===== src/rtl/vol_btn_pkg.sv =====
// Shared definitions for the volume button conditioner and volume_buttons:
// inc_dec command encodings, per-button FSM states and the debug view.
package vol_btn_pkg;

  localparam logic [1:0] INC_DEC_NONE = 2'b00;
  localparam logic [1:0] INC_DEC_DEC  = 2'b01;
  localparam logic [1:0] INC_DEC_INC  = 2'b10;

  typedef enum logic [1:0] {
    IDLE   = 2'd0,
    FIRST  = 2'd1,
    REPEAT = 2'd2
  } state_e;

  // Snapshot of both press/repeat FSMs, exported for observation.
  typedef struct packed {
    state_e up_state;
    state_e down_state;
  } dbg_t;

endpackage


===== src/rtl/volume_button_conditioner_if.sv =====
// One button channel: raw level in, debounced level, command strobe and
// FSM state out.
//
// The pulse is a single-cycle strobe with no back-pressure. A consumer
// sees exactly one command for each cycle in which pulse is high. There
// is no ready signal: the downstream side always accepts.
interface volume_button_conditioner_if;

  logic                raw;
  logic                db;
  logic                pulse;
  vol_btn_pkg::state_e state;

  // Channel logic side: consumes the raw button and produces everything else.
  modport master (
    input  raw,
    output db,
    output pulse,
    output state
  );

  // Owner side: feeds the raw button and observes the conditioned results.
  modport slave (
    output raw,
    input  db,
    input  pulse,
    input  state
  );

endinterface


===== src/rtl/button_debounce_repeat.sv =====
// Per-button conditioning: 2-flop synchronizer, debounce filter that needs
// DEBOUNCE_CYCLES consecutive disagreeing samples to change level, and a
// press/auto-repeat FSM producing a combinational single-cycle pulse.
module button_debounce_repeat
  import vol_btn_pkg::*;
#(
  parameter logic [15:0] DEBOUNCE_CYCLES = 16'd50000,
  parameter logic [23:0] REPEAT_DELAY    = 24'd5000000,
  parameter logic [23:0] REPEAT_PERIOD   = 24'd2500000
) (
  input  logic                          clk,
  input  logic                          rst,
  volume_button_conditioner_if.master   ch
);

  logic        sync1_q, sync1_d;
  logic        sync2_q, sync2_d;
  logic        db_q, db_d;
  logic        db_prev_q, db_prev_d;
  logic [15:0] dcnt_q, dcnt_d;
  state_e      state_q, state_d;
  logic [23:0] rcnt_q, rcnt_d;
  logic        pulse;

  // Two-stage synchronizer for the asynchronous raw button.
  always_comb begin
    sync1_d = ch.raw;
    sync2_d = sync1_q;
  end

  // Debounce: a level change is accepted only after DEBOUNCE_CYCLES
  // consecutive synchronized samples disagree with the current level.
  always_comb begin
    db_d   = db_q;
    dcnt_d = dcnt_q;
    if (sync2_q == db_q) begin
      dcnt_d = 16'd0;
    end else if (dcnt_q == DEBOUNCE_CYCLES - 16'd1) begin
      db_d   = sync2_q;
      dcnt_d = 16'd0;
    end else begin
      dcnt_d = dcnt_q + 16'd1;
    end
  end

  // Press/auto-repeat FSM: first pulse on the debounced rising edge, one
  // after REPEAT_DELAY, then one every REPEAT_PERIOD while held.
  always_comb begin
    state_d   = state_q;
    rcnt_d    = rcnt_q;
    pulse     = 1'b0;
    db_prev_d = db_q;
    case (state_q)
      IDLE: begin
        if (db_q && !db_prev_q) begin
          pulse   = 1'b1;
          rcnt_d  = 24'd0;
          state_d = FIRST;
        end
      end
      FIRST: begin
        if (!db_q) begin
          rcnt_d  = 24'd0;
          state_d = IDLE;
        end else if (rcnt_q == REPEAT_DELAY - 24'd1) begin
          pulse   = 1'b1;
          rcnt_d  = 24'd0;
          state_d = REPEAT;
        end else begin
          rcnt_d = rcnt_q + 24'd1;
        end
      end
      REPEAT: begin
        if (!db_q) begin
          rcnt_d  = 24'd0;
          state_d = IDLE;
        end else if (rcnt_q == REPEAT_PERIOD - 24'd1) begin
          pulse  = 1'b1;
          rcnt_d = 24'd0;
        end else begin
          rcnt_d = rcnt_q + 24'd1;
        end
      end
      default: begin
        rcnt_d  = 24'd0;
        state_d = IDLE;
      end
    endcase
  end

  // State registers with synchronous reset; reset aborts any press.
  always_ff @(posedge clk) begin
    if (rst) begin
      sync1_q   <= 1'b0;
      sync2_q   <= 1'b0;
      db_q      <= 1'b0;
      db_prev_q <= 1'b0;
      dcnt_q    <= 16'd0;
      state_q   <= IDLE;
      rcnt_q    <= 24'd0;
    end else begin
      sync1_q   <= sync1_d;
      sync2_q   <= sync2_d;
      db_q      <= db_d;
      db_prev_q <= db_prev_d;
      dcnt_q    <= dcnt_d;
      state_q   <= state_d;
      rcnt_q    <= rcnt_d;
    end
  end

  assign ch.db    = db_q;
  assign ch.pulse = pulse;
  assign ch.state = state_q;

endmodule


===== src/rtl/volume_button_conditioner.sv =====
// Conditions raw up/down volume buttons into registered inc_dec commands.
// A channel's pulses are dropped while the other button is debounced-held,
// so simultaneous presses yield no command and 2'b11 cannot occur.
module volume_button_conditioner
  import vol_btn_pkg::*;
#(
  parameter logic [15:0] DEBOUNCE_CYCLES = 16'd50000,
  parameter logic [23:0] REPEAT_DELAY    = 24'd5000000,
  parameter logic [23:0] REPEAT_PERIOD   = 24'd2500000
) (
  input  logic       clk,
  input  logic       rst,
  input  logic       btn_up,
  input  logic       btn_down,
  output logic [1:0] inc_dec,
  output logic       up_held,
  output logic       down_held,
  output dbg_t       dbg_state
);

  volume_button_conditioner_if up_ch ();
  volume_button_conditioner_if dn_ch ();

  logic [1:0] inc_dec_q, inc_dec_d;

  assign up_ch.raw = btn_up;
  assign dn_ch.raw = btn_down;

  button_debounce_repeat #(
    .DEBOUNCE_CYCLES (DEBOUNCE_CYCLES),
    .REPEAT_DELAY    (REPEAT_DELAY),
    .REPEAT_PERIOD   (REPEAT_PERIOD)
  ) u_up (
    .clk (clk),
    .rst (rst),
    .ch  (up_ch.master)
  );

  button_debounce_repeat #(
    .DEBOUNCE_CYCLES (DEBOUNCE_CYCLES),
    .REPEAT_DELAY    (REPEAT_DELAY),
    .REPEAT_PERIOD   (REPEAT_PERIOD)
  ) u_dn (
    .clk (clk),
    .rst (rst),
    .ch  (dn_ch.master)
  );

  // Merge: each channel's pulse is masked by the other's debounced level.
  always_comb begin
    inc_dec_d = INC_DEC_NONE;
    if (up_ch.pulse && !dn_ch.db) begin
      inc_dec_d = inc_dec_d | INC_DEC_INC;
    end
    if (dn_ch.pulse && !up_ch.db) begin
      inc_dec_d = inc_dec_d | INC_DEC_DEC;
    end
  end

  // Output command register.
  always_ff @(posedge clk) begin
    if (rst) begin
      inc_dec_q <= INC_DEC_NONE;
    end else begin
      inc_dec_q <= inc_dec_d;
    end
  end

  assign inc_dec              = inc_dec_q;
  assign up_held              = up_ch.db;
  assign down_held            = dn_ch.db;
  assign dbg_state.up_state   = up_ch.state;
  assign dbg_state.down_state = dn_ch.state;

endmodule


===== config.mk =====
export PLATFORM = asap7
export DESIGN_NAME = volume_button_conditioner
export DESIGN_NICKNAME = d
export VERILOG_FILES = /design/src/rtl/vol_btn_pkg.sv /design/src/rtl/volume_button_conditioner_if.sv /design/src/rtl/button_debounce_repeat.sv /design/src/rtl/volume_button_conditioner.sv
export SDC_FILE = /design/constraint.sdc
export NUM_CORES = 1
export LEC_CHECK = 0
export ABC_AREA = 0
export ABC_CLOCK_PERIOD_IN_PS = 305
export BUFFER_PORTS_ARGS = -buffer_cell BUFx3_ASAP7_75t_R
export CAP_MARGIN = 10
export CORE_MARGIN = 0.75
export CORE_UTILIZATION = 32
export CORNER = BC
export DETAILED_ROUTE_END_ITERATION = 10
export PLACE_DENSITY = 0.54
export SYNTH_ARGS = -nofsm -noshare
export SYNTH_HDL_FRONTEND = slang
export SYNTH_HIERARCHICAL = 1
export SYNTH_MINIMUM_KEEP_SIZE = 0
export SYNTH_SLANG_ARGS = --single-unit

===== constraint.sdc =====
# times in ps, capacitances in fF
create_clock -name clk -period 305 [get_ports clk]
set_input_delay 30.5 -clock clk [delete_from_list [all_inputs] [get_ports clk]]
set_output_delay 30.5 -clock clk [all_outputs]
set_load 1 [all_outputs]

==> results.md, run 1 <==
- Final net count: about 500
- Port buffer count: 11
- Clock latency reported for the late side of the worst-skew pair: 49 ps
- Register bit count reported by yosys: 94
- Total vias in the final route: ~4,100
- Core ar.: 199 um2
- Worst Setup Slack post-DPL: 41.6 ps
- Dominant register cell in the synthesized netlist: DFFHQNx1_ASAP7_75t_R
- Number of buffers added by the clock tree synthesis step: 9
- Count of antenna-violating nets left after detailed routing: 0
- Reported net switching power: ~180 uW
- Cells traversed along the worst timing path: OR5x1 -> OR5x1 -> OR4x1 -> AO21x1 -> OA21x2 -> OA211x2
- Cell with the biggest individual delay on the critical path: DFFHQNx1_ASAP7_75t_R
- Clk buf depth: 2
- Setup_tns: 0 ps
- Endpoints failing hold: 0
- Main combinational cell family by area after synthesis: simple AND/OR/NAND/NOR gates
- Cell-internal power: slightly above 600 uW
- Number of setup violations in the final report: 0
- Clock-pin slew of the registers on the worst-case setup and hold paths: between 20 and 25 ps
- Clk Tree Root Cell: BUFx4_ASAP7_75t_R
- Global-route wire length before repair: around 1.8 mm
- Net count after synthesis: 490
- Total track usage: 0.0545
- Share of synthesized registers carrying an async set or reset: 0
- Number of detailed-routing iterations run before antenna repair: 4
- Post-synthesis adder-cell area fraction: 0
- RSZ-0062 raised after global routing: no
- M4 Wirelength: ~51 um
- Vias in the first global route: between 3,000 and 4,000
- Final core utilization: 0.350
- Clock net sink count: between 90 and 100
- Worst ir drop on vdd: approximately 4100 uV
- Post-CTS Resized: 0
- Normalized max-slew margin: 0.625
- Post-route worst setup slack: about 43 ps
- Largest net degree at the start of global routing: 25
- Top fanout value on the critical path: 23
- Post-Synthesis Cells: 486
- Arrival time worst endpoint: between 300 and 400 ps
- Die span in x: between 15 and 20 um
- Shortest clock period the worst path allows after layout: about 260 ps
- Warnings, synthesis: 34
- Most common cell after layout, fill and taps aside: DFFHQNx1_ASAP7_75t_R
- Max Clock Skew: around 3.2 ps
- Clock network fraction of total power: 0.403
- Number of cells on the worst hold path: 3
- Dominant cells by area after synthesis: DFFHQNx1_ASAP7_75t_R 42%, AND3x1_ASAP7_75t_R 6.5%, NAND2x1_ASAP7_75t_R 6.2%
- Initial standard-cell utilization of the core: 0.325
- I/O pin count: 12
- Max Clk Rate: roughly 3.8 GHz
- Antenna cells: 0
- Syn Std Cell Area: 64.8 um2
- Compound-Gate Fraction of Synth Area: 0.127
- Longest individual stage delay on the worst path: between 40 and 50 ps
- Most frequent cell on the critical path: OR5x1_ASAP7_75t_R
- Status: complete, no violations
- Sequential fraction of design power: 0.581
- Mean number of vias per cell: ~6.8
- Avg Cell Area, Syn: approximately 0.13 um2
- Simple-gate share of the synthesized area: 0.349
- Cell type with the largest total area after synthesis: DFFHQNx1_ASAP7_75t_R
- Crit. End Element: flop
- Filler cell count in the final layout: approximately 950
- Share of total power in combinational logic: 0.016
- Wirelength per Cell: roughly 1.7 um
- Area growth from synthesis to layout: 7.80%
- Pwr per Cell Area: 11,400 nW/um2
- Cts-stage hold buffer count: 3
- Part of the cycle the worst path needs: 0.858
- Share of synthesized area occupied by flip-flops and latches: 0.423
- Data required time of the critical path: between 300 and 400 ps
- Final WL: ~1.0 mm
- Post-route M2 wirelength: around 470 um
- DRC Markers: 0
- Std-Cell Rows: 52
- GRT overflow: 0
- Share of cells above drive strength 1: 0.278
- Portion of synthesized cell area occupied by the leading cell type: 0.423
- # H-tree levels: 3
- Startpoint Class: flop
- Depth of the worst register-to-register path: 6
- Type of the worst setup path: flop to flop
- Post-DP HPWL: 733 um
- Switching share of power: 0.228
- Max-capacitance violation count: 0
- TritonCTS clock tree: built
- Pin slew with the least headroom to its limit: ~120 ps
- RD Place Congestion: 0.530
- Number of design-rule violations left by the first detailed-router iteration: between 90 and 100
- Area enclosed by the die boundary: between 200 and 250 um2
- Die outline height: about 16 um
- Standby leakage power: between 0.04 and 0.05 uW
- Final number of max-transition violations: 0
- Xor and xnor area share after synthesis: 0.0472
- M3 layer wire length in the routed design: about 520 um
- Highest-count cells in the layout ignoring fill and taps: 94 x DFFHQNx1_ASAP7_75t_R, 48 x AND3x1_ASAP7_75t_R, 46 x NAND2x1_ASAP7_75t_R
- Number of distinct library cell variants in the gate-level netlist after synthesis: 36
- Post-CTS Setup Bufs: 0
- Class of the tightest hold or removal check: input port to flop
==> registers in the layout, summed over array words and instances, names as in the netlist, 2 cells and up <==
signal         count
u_up/dcnt_q       16
inc_dec            2
u_dn/ch.state      2
u_dn/dcnt_q       16
u_up/ch.state      2
u_up/rcnt_q       24
u_dn/rcnt_q       24
==> per-stage QoR <==
| step | cells | hold slack [ps] | cell area [um2] | power, uW |
|---|---|---|---|---|
| final | 607 | 2.58 | 69.9 | 796 |
| after floorplan | 486 | 25.7 | 64.8 | 492 |
| after detailed placement | 588 | 33.3 | 67.6 | 494 |
| after global routing | 607 | 0.0732 | 69.9 | 817 |
| after CTS | 607 | 1.17 | 69.9 | 802 |
| after global placement | 588 | 33.1 | 67.6 | 494 |
==> power groups by stage <==
stage	Clock (uW)	Sequential, uW	Combinational (uW)
3_3_place_gp	0	482	11.8
5_1_grt	340	463	13.4
4_1_cts	327	463	12.8
2_1_floorplan	0	482	9.79
6_report	321	463	12.6
3_5_place_dp	0	482	11.9
==> metal layers <==
layer	vias up	GRT usage	part of all wire
M1	1735	-	-
M2	2278	0.126	0.45
M3	123	0.109	0.49
M4	12	0.0196	0.049
M5	0	0.0112	0.013
M6	0	0	0
M7	-	0	0
==> cell type report <==
cell class	instances	area (um2)	share of cell area
repair buffers	17	1.44	0.0207
inverters	46	2.03	0.0290
multi-input cells	330	33.9	0.486
clock buffers	11	1.59	0.0227
well taps	104	3.03	0.0434
flip-flops and latches	94	27.4	0.392
clock inverters	5	0.452	0.00647
==> Yosys cell counts (2+ instances only) <==
master                 n
OAI21x1_ASAP7_75t_R   23
OR4x1_ASAP7_75t_R     34
AOI21x1_ASAP7_75t_R    2
INVx1_ASAP7_75t_R     45
OA21x2_ASAP7_75t_R    13
OR3x1_ASAP7_75t_R     32
AND2x2_ASAP7_75t_R    19
AND3x1_ASAP7_75t_R    48
BUFx6f_ASAP7_75t_R     3
NOR2x1_ASAP7_75t_R     7
AND4x1_ASAP7_75t_R     2
XNOR2x2_ASAP7_75t_R    4
OR5x1_ASAP7_75t_R     15
BUFx3_ASAP7_75t_R      2
AND3x2_ASAP7_75t_R     2
OR3x4_ASAP7_75t_R      2
OA211x2_ASAP7_75t_R   22
OA22x2_ASAP7_75t_R     2
OR4x2_ASAP7_75t_R      2
BUFx2_ASAP7_75t_R     10
DFFHQNx1_ASAP7_75t_R  94
OR2x2_ASAP7_75t_R     22
NAND2x1_ASAP7_75t_R   46
AO21x1_ASAP7_75t_R     5
XOR2x2_ASAP7_75t_R    14
NOR3x1_ASAP7_75t_R     5
OR2x4_ASAP7_75t_R      2
==> logic make-up after synthesis <==
group | count (synthesis)
XOR/XNOR | 19
AND/OR/NAND/NOR | 240
buffers and inverters | 62
flip-flops | 94
AO/OA/AOI/OAI | 71
==> worst paths after layout <==
kind	slack, ps	endpoint	startpoint
min	3	u_up/sync1_q$_SDFF_PP0_	btn_up
max reg2reg	43	u_up/rcnt_q[18]$_SDFFE_PP0P_	u_up/rcnt_q[2]$_SDFFE_PP0P_
min reg2reg	34	u_dn/sync2_q$_SDFF_PP0_	u_dn/sync1_q$_SDFF_PP0_
max	43	u_up/rcnt_q[18]$_SDFFE_PP0P_	u_up/rcnt_q[2]$_SDFFE_PP0P_
==> worst max-delay path, delay by kind of cell (launching register included) <==
family,cells,cell delay [ps]
compound gates,3,96
simple gates,3,112
flops,1,49
No activity file was read; power rests on OpenSTA's default activity.
==> run 2, diff against run 1 <==
--- a/config.mk
+++ b/config.mk
@@ -7,7 +7,7 @@
 export LEC_CHECK = 0
 export ABC_AREA = 0
 export ABC_CLOCK_PERIOD_IN_PS = 305
-export BUFFER_PORTS_ARGS = -buffer_cell BUFx3_ASAP7_75t_R
+export BUFFER_PORTS_ARGS = -buffer_cell BUFx2_ASAP7_75t_R
 export CAP_MARGIN = 10
 export CORE_MARGIN = 0.75
 export CORE_UTILIZATION = 32
==> run 2 against run 1 <==
  * Power grew 6.3%
  * First-iteration DRC count is 62% higher
  * Non-clock buffer count is the same
  * Via count down 0.65%
  * Worst hold slack improved by 0.072 ps
  * Highest routed layer unchanged
==> results.md, run 2 (synthesis results as in run 1) <==
- Status: complete, no violations
- M4 Wirelength: 48 um (-5.9%)
- RR Endpoint: u_up/rcnt_q[16]$_SDFFE_PP0P_
- TritonCTS clock tree: built
- Max Clock Skew: 4.00 ps (+0.801 ps)
- Clk Tree Root Cell: BUFx4_ASAP7_75t_R
- Wirelength per Cell: 1.72 um (-0.38%)
- DRC Markers: 0 (unchanged)
- Endpoints failing hold: 0 (unchanged)
- Cell with the biggest individual delay on the critical path: DFFHQNx1_ASAP7_75t_R
- Area growth from synthesis to layout: 8.21%
- Post-DP HPWL: 736 um (+0.38%)
- Normalized max-slew margin: 0.621 (-0.00444)
- Standby leakage power: 0.0433 uW (+0.28%)
- Max-capacitance violation count: 0 (unchanged)
- Startpoint of the worst-slack reg-to-reg timing path: u_up/rcnt_q[2]$_SDFFE_PP0P_
- Number of detailed-routing iterations run before antenna repair: 3 (-1)
- Initial standard-cell utilization of the core: 0.325 (unchanged)
- Mean number of vias per cell: 6.79 (-0.65%)
- Total track usage: 0.0539 (-0.000595)
- Buf/Inv on CP: 0 (unchanged)
- Type of the worst setup path: flop to flop
- Longest individual stage delay on the worst path: 49 ps (about the same)
- Area enclosed by the die boundary: 247 um2 (unchanged)
- Cells traversed along the worst timing path: OR5x1 -> OR5x1 -> OR4x1 -> AO21x1 -> OA21x2 -> OA211x2
- GRT overflow: 0 (unchanged)
- Most frequent cell on the critical path: OR5x1_ASAP7_75t_R
- Post-route M2 wirelength: 465 um (-0.21%)
- Crit. End Element: flop
- Part of the cycle the worst path needs: 0.856 (-0.00147)
- Final WL: 1.04 mm (-0.38%)
- Depth of the worst register-to-register path: 6 (unchanged)
- Pin slew with the least headroom to its limit: 121 ps (+1.42 ps)
- RSZ-0062 raised after global routing: no
- Setup_tns: 0 ps (unchanged)
- Final number of max-transition violations: 0 (unchanged)
- Data required time of the critical path: 355 ps (about the same)
- Shortest clock period the worst path allows after layout: 261 ps (-0.448 ps)
- Max Clk Rate: 3.83 GHz (+0.17%)
- # H-tree levels: 3 (unchanged)
- Startpoint Class: flop
- Die span in x: 15.7 um (unchanged)
- Largest net degree at the start of global routing: 25 (unchanged)
- Clock latency reported for the late side of the worst-skew pair: 50 ps (about the same)
- Core ar.: 199 um2 (unchanged)
- Final net count: 502 (unchanged)
- Antenna cells: 0 (unchanged)
- Total power consumption of the routed design: 846 uW (+6.3%)
- Worst ir drop on vdd: 3780 uV (-7.1%)
- Number of setup violations in the final report: 0 (unchanged)
- Vias in the first global route: 4,013 (+1.5%)
- Port buffer count: 11 (unchanged)
- Most common cell after layout, fill and taps aside: DFFHQNx1_ASAP7_75t_R
- I/O pin count: 12 (unchanged)
- Pwr per Cell Area: 12,100 nW/um2 (+5.9%)
- Count of antenna-violating nets left after detailed routing: 0 (unchanged)
- Clock-pin slew of the registers on the worst-case setup and hold paths: 24 ps (about the same)
- M3 layer wire length in the routed design: 513 um (-0.39%)
- Top fanout value on the critical path: 23 (unchanged)
- Worst Hold Endpoint: u_dn/sync1_q$_SDFF_PP0_
- Minimum setup slack among reg-to-reg paths: 44 ps (about the same)
- Family with the most delay on the worst path: simple AND/OR/NAND/NOR gates
- Highest-count cells in the layout ignoring fill and taps: 94 x DFFHQNx1_ASAP7_75t_R, 48 x AND3x1_ASAP7_75t_R, 46 x NAND2x1_ASAP7_75t_R
- RD Place Congestion: 0.523 (-1.3%)
- Number of buffers added by the clock tree synthesis step: 9 (unchanged)
- Total vias in the final route: 4,121 (-0.65%)
- Biggest registers after layout: u_dn/rcnt_q: 24 flops, u_up/rcnt_q: 24 flops
- Class of the tightest hold or removal check: input port to flop
- Post-CTS Setup Bufs: 0 (unchanged)
- Clock net sink count: 94 (unchanged)
- Number of design-rule violations left by the first detailed-router iteration: 149 (+62%)
- Global-route wire length before repair: 1.77 mm (-1.1%)
- Share of cells above drive strength 1: 0.278 (unchanged)
- Hold path start: btn_down
- Clk buf depth: 2 (unchanged)
- Die outline height: 15.7 um (unchanged)
- Std-Cell Rows: 52 (unchanged)
- Number of cells on the worst hold path: 3 (unchanged)
- Arrival time worst endpoint: 311 ps (about the same)
## run 2: metal layers
layer,part of all wire,global-route usage,vias up
M2,0.45,0.122,2257
M5,0.015,0.0123,0
M1,-,-,1736
M4,0.046,0.0205,13
M7,0,0,-
M6,0,0,0
M3,0.49,0.108,115
## run 2: how the worst max path moves through the flow
stage / start / to / slack (ps) / depth (start not counted)
floorplan: u_up/rcnt_q[2]$_SDFFE_PP0P_ / u_up/rcnt_q[15]$_SDFFE_PP0P_ / 60 / 6
global placement: u_up/rcnt_q[2]$_SDFFE_PP0P_ / u_up/rcnt_q[22]$_SDFFE_PP0P_ / 44 / 6
detailed placement: u_up/rcnt_q[2]$_SDFFE_PP0P_ / u_up/rcnt_q[16]$_SDFFE_PP0P_ / 41 / 6
CTS: u_up/rcnt_q[2]$_SDFFE_PP0P_ / u_up/rcnt_q[22]$_SDFFE_PP0P_ / 45 / 6
global route: u_up/rcnt_q[2]$_SDFFE_PP0P_ / u_up/rcnt_q[18]$_SDFFE_PP0P_ / 35 / 6
finish: u_up/rcnt_q[2]$_SDFFE_PP0P_ / u_up/rcnt_q[16]$_SDFFE_PP0P_ / 44 / 6
## run 2: what timing repair did
item | 4_1_cts | 5_1_grt
gates resized for setup | 0 | 0
endpoints found under the hold margin | 6 | 0
hold buffers | 3 | 0
## run 2: where the power goes
part / internal, uW / switching (uW)
clock network: 196 / 175
registers: 462 / 0.989
logic: 4.32 / 7.86
## run 2: final cells by class
class	instances	area [um2]
clock buffers	13	2.14
clock inverters	3	0.321
fillers	910	129
inverters	46	2.03
multi-input cells	330	33.9
flip-flops and latches	94	27.4
well taps	104	3.03
repair buffers	17	1.28
## run 2: worst register-to-register path: cells and delay by family (launching register included)
family / cells / stage delay, ps
compound gates: 3 / 101
flops: 1 / 49
simple gates: 3 / 113
## run 2: per-stage QoR
step	util	hold slack, ps	setup WS [ps]	area, um2	instances
finish	0.352	2.65	43.8	70.1	607
global route	0.352	0.518	35.1	70.1	607
CTS	0.352	2.15	44.8	70.1	607
detailed placement	0.338	33.7	40.8	67.5	588
global placement	0.338	33.3	44.3	67.5	588
floorplan	-	25.7	59.7	64.8	486
==> run 3, diff against run 2 <==
--- a/config.mk
+++ b/config.mk
@@ -6,14 +6,16 @@
 export NUM_CORES = 1
 export LEC_CHECK = 0
 export ABC_AREA = 0
-export ABC_CLOCK_PERIOD_IN_PS = 305
 export BUFFER_PORTS_ARGS = -buffer_cell BUFx2_ASAP7_75t_R
 export CAP_MARGIN = 10
+export CELL_PAD_IN_SITES_DETAIL_PLACEMENT = 1
+export CELL_PAD_IN_SITES_GLOBAL_PLACEMENT = 2
 export CORE_MARGIN = 0.75
 export CORE_UTILIZATION = 32
 export CORNER = BC
 export DETAILED_ROUTE_END_ITERATION = 10
-export PLACE_DENSITY = 0.54
+export PLACE_DENSITY = 0.7
+export RECOVER_POWER = 100
 export SYNTH_ARGS = -nofsm -noshare
 export SYNTH_HDL_FRONTEND = slang
 export SYNTH_HIERARCHICAL = 1
==> run 3 against run 2 <==
  * Worst setup slack got worse by 1.4 ps
  * Largest power group unchanged
  * Largest cell class unchanged
  * Power decreased by 6.3%
  * Clock power is 15% lower
  * Sequential share of layout area grew 0.20 points
  * Core utilization decreased by 0.18 points
  * Final cell count rose by 0.16%
  * Worst hold slack gained 6.3 ps
  * Maximum frequency decreased by 0.52%
  * Clock skew hardly changed
==> results.md, run 3 (synthesis results as in run 1) <==
- Post-CTS Resized: 0 (unchanged)
- RD Place Congestion: 0.520 (-0.61%)
- Switching share of power: 0.221 (+0.00362)
- Hold path start: rst
- Class of the tightest hold or removal check: input port to flop
- RR Endpoint: u_up/rcnt_q[9]$_SDFFE_PP0P_
- Vias in the first global route: 4,264 (+6.3%)
- DRC Markers: 0 (unchanged)
- Total power consumption of the routed design: 794 uW (-6.3%)
- Crit. End Element: flop
- M3 layer wire length in the routed design: 582 um (+13%)
- Share of total power in combinational logic: 0.016 (+0.002)
- Port buffer count: 11 (unchanged)
- RSZ-0062 raised after global routing: no
- Depth of the worst register-to-register path: 6 (unchanged)
- # H-tree levels: 3 (unchanged)
- Wirelength per Cell: 1.89 um (+10%)
- Number of detailed-routing iterations run before antenna repair: 3 (unchanged)
- Final core utilization: 0.350 (-0.00183)
- Clk Tree Root Cell: BUFx4_ASAP7_75t_R
- Total track usage: 0.0596 (+0.00563)
- Max Clk Rate: 3.81 GHz (-0.52%)
- Final net count: 504 (+0.40%)
- Clock net sink count: 94 (unchanged)
- M4 Wirelength: 30 um (-38%)
- Die span in x: 15.7 um (unchanged)
- Setup_tns: 0 ps (unchanged)
- Final standard cell area without fillers: 69.8 um2 (-0.52%)
- Final number of max-transition violations: 0 (unchanged)
- Area growth from synthesis to layout: 7.65%
- Number of cells on the worst hold path: 3 (unchanged)
- Sequential fraction of design power: 0.583 (+0.036)
- Largest net degree at the start of global routing: 25 (unchanged)
- Type of the worst setup path: flop to flop
- Highest-count cells in the layout ignoring fill and taps: 94 x DFFHQNx1_ASAP7_75t_R, 48 x AND3x1_ASAP7_75t_R, 46 x NAND2x1_ASAP7_75t_R
- Post-DP HPWL: 810 um (+10%)
- Mean number of vias per cell: 6.94 (+2.2%)
- Max Clock Skew: 3.97 ps (-0.0374 ps)
- Shortest clock period the worst path allows after layout: 263 ps (+1.36 ps)
- Startpoint Class: flop
- Antenna cells: 0 (unchanged)
- Post-route M2 wirelength: 511 um (+9.9%)
- Global-route wire length before repair: 1.92 mm (+8.5%)
- Max-capacitance violation count: 0 (unchanged)
- Cts-stage hold buffer count: 4 (+1)
- TritonCTS clock tree: built
- Area of the multi-input gates: 33.9 um2 (about the same)
- Share of cells above drive strength 1: 0.278 (-0.000552)
- Final WL: 1.15 mm (+10%)
- Number of setup violations in the final report: 0 (unchanged)
- Post-CTS Setup Bufs: 0 (unchanged)
- Part of the cycle the worst path needs: 0.861 (+0.00446)
- Number of design-rule violations left by the first detailed-router iteration: 84 (-44%)
- Filler cell count in the final layout: 1,117 (+23%)
- Endpoints failing hold: 0 (unchanged)
- DP Area: 67.5 um2 (unchanged)
- Normalized max-slew margin: 0.622 (+0.000993)
- GRT overflow: 0 (unchanged)
- Data required time of the critical path: 353 ps (about the same)
- I/O pin count: 12 (unchanged)
- Std-Cell Rows: 52 (unchanged)
- Standby leakage power: 0.0428 uW (-1.2%)
- Startpoint of the worst-slack reg-to-reg timing path: u_up/rcnt_q[2]$_SDFFE_PP0P_
- Storage element area: 27.4 um2 (unchanged)
- Arrival time worst endpoint: 311 ps (about the same)
- Initial standard-cell utilization of the core: 0.325 (unchanged)
- Pwr per Cell Area: 11,400 nW/um2 (-5.8%)
- Count of antenna-violating nets left after detailed routing: 0 (unchanged)
- Clock-pin slew of the registers on the worst-case setup and hold paths: 22 ps (about the same)
- Biggest registers after layout: u_dn/rcnt_q: 24 flops, u_up/rcnt_q: 24 flops
- Area enclosed by the die boundary: 247 um2 (unchanged)
- Launching instance or port of the critical path: u_up/rcnt_q[2]$_SDFFE_PP0P_
- Core ar.: 199 um2 (unchanged)
- Minimum setup slack among reg-to-reg paths: 42 ps (about the same)
- Cell-internal power: 618 uW (-6.7%)
- Worst ir drop on vdd: 2600 uV (-31%)
- Number of buffers added by the clock tree synthesis step: 9 (unchanged)
- Clk buf depth: 2 (unchanged)
- Die outline height: 15.7 um (unchanged)
- Top fanout value on the critical path: 23 (unchanged)
- Clock network fraction of total power: 0.401 (-0.038)
- Worst Hold Endpoint: u_up/sync2_q$_SDFF_PP0_
- Clock latency reported for the late side of the worst-skew pair: 50 ps (about the same)
- Reported net switching power: 176 uW (-4.7%)
- Total vias in the final route: 4,218 (+2.4%)
- Pin slew with the least headroom to its limit: 121 ps (-0.318 ps)
- Most common cell after layout, fill and taps aside: DFFHQNx1_ASAP7_75t_R
- Status: complete, no violations
[run 3: cell types whose count changed in the layout (fill, tap and decap cells not counted)]
cell / delta
BUFx3_ASAP7_75t_R: -1
INVx6_ASAP7_75t_R: -1
OR4x1_ASAP7_75t_R: +1
INVx3_ASAP7_75t_R: +1
BUFx24_ASAP7_75t_R: -1
OR4x2_ASAP7_75t_R: -1
BUFx2_ASAP7_75t_R: +3
[run 3: per-stage QoR]
step	hold slack, ps	setup WS [ps]	cells
finish	9.00	42.4	608
global route	7.01	36.1	608
CTS	0.750	45.0	607
detailed placement	33.9	39.6	588
global placement	34.0	43.9	588
floorplan	25.7	59.7	486
[run 3: worst max-delay path by stage]
stage | cells past startpoint | endpoint
6_report | 6 | u_up/rcnt_q[9]$_SDFFE_PP0P_
5_1_grt | 6 | u_up/rcnt_q[9]$_SDFFE_PP0P_
4_1_cts | 6 | u_up/rcnt_q[22]$_SDFFE_PP0P_
3_5_place_dp | 6 | u_up/rcnt_q[22]$_SDFFE_PP0P_
3_3_place_gp | 6 | u_up/rcnt_q[22]$_SDFFE_PP0P_
2_1_floorplan | 6 | u_up/rcnt_q[15]$_SDFFE_PP0P_
[run 3: cell type report]
type	count	area share
multi-input combinational	330	0.486
inverter	46	0.0290
timing repair buffer	19	0.0203
tap	104	0.0435
clock buffer	12	0.0244
sequential	94	0.393
clock inverter	3	0.00397
[run 3: worst max-delay path: stages (launching register included)]
cell and delay, ps:
DFFHQNx1_ASAP7_75t_R 48, OR5x1_ASAP7_75t_R 44, OR5x1_ASAP7_75t_R 37, OR4x1_ASAP7_75t_R 30
AND4x1_ASAP7_75t_R 19, OA21x2_ASAP7_75t_R 38, OA211x2_ASAP7_75t_R 41
[run 3: routing by layer]
layer | vias to the layer above | track usage | share of wire
M7 | - | 0 | 0
M6 | 0 | 0 | 0
M5 | 0 | 0.0219 | 0.023
M4 | 22 | 0.0120 | 0.026
M3 | 87 | 0.121 | 0.51
M2 | 2370 | 0.135 | 0.44
M1 | 1739 | - | -
[run 3: power by group through the flow]
| stage | Clock (uW) | Sequential (uW) | Combinational [uW] |
|---|---|---|---|
| floorplan | 0 | 482 | 9.79 |
| global placement | 0 | 482 | 11.5 |
| detailed placement | 0 | 482 | 11.7 |
| CTS | 324 | 463 | 12.9 |
| global route | 337 | 463 | 13.7 |
| finish | 318 | 463 | 12.8 |
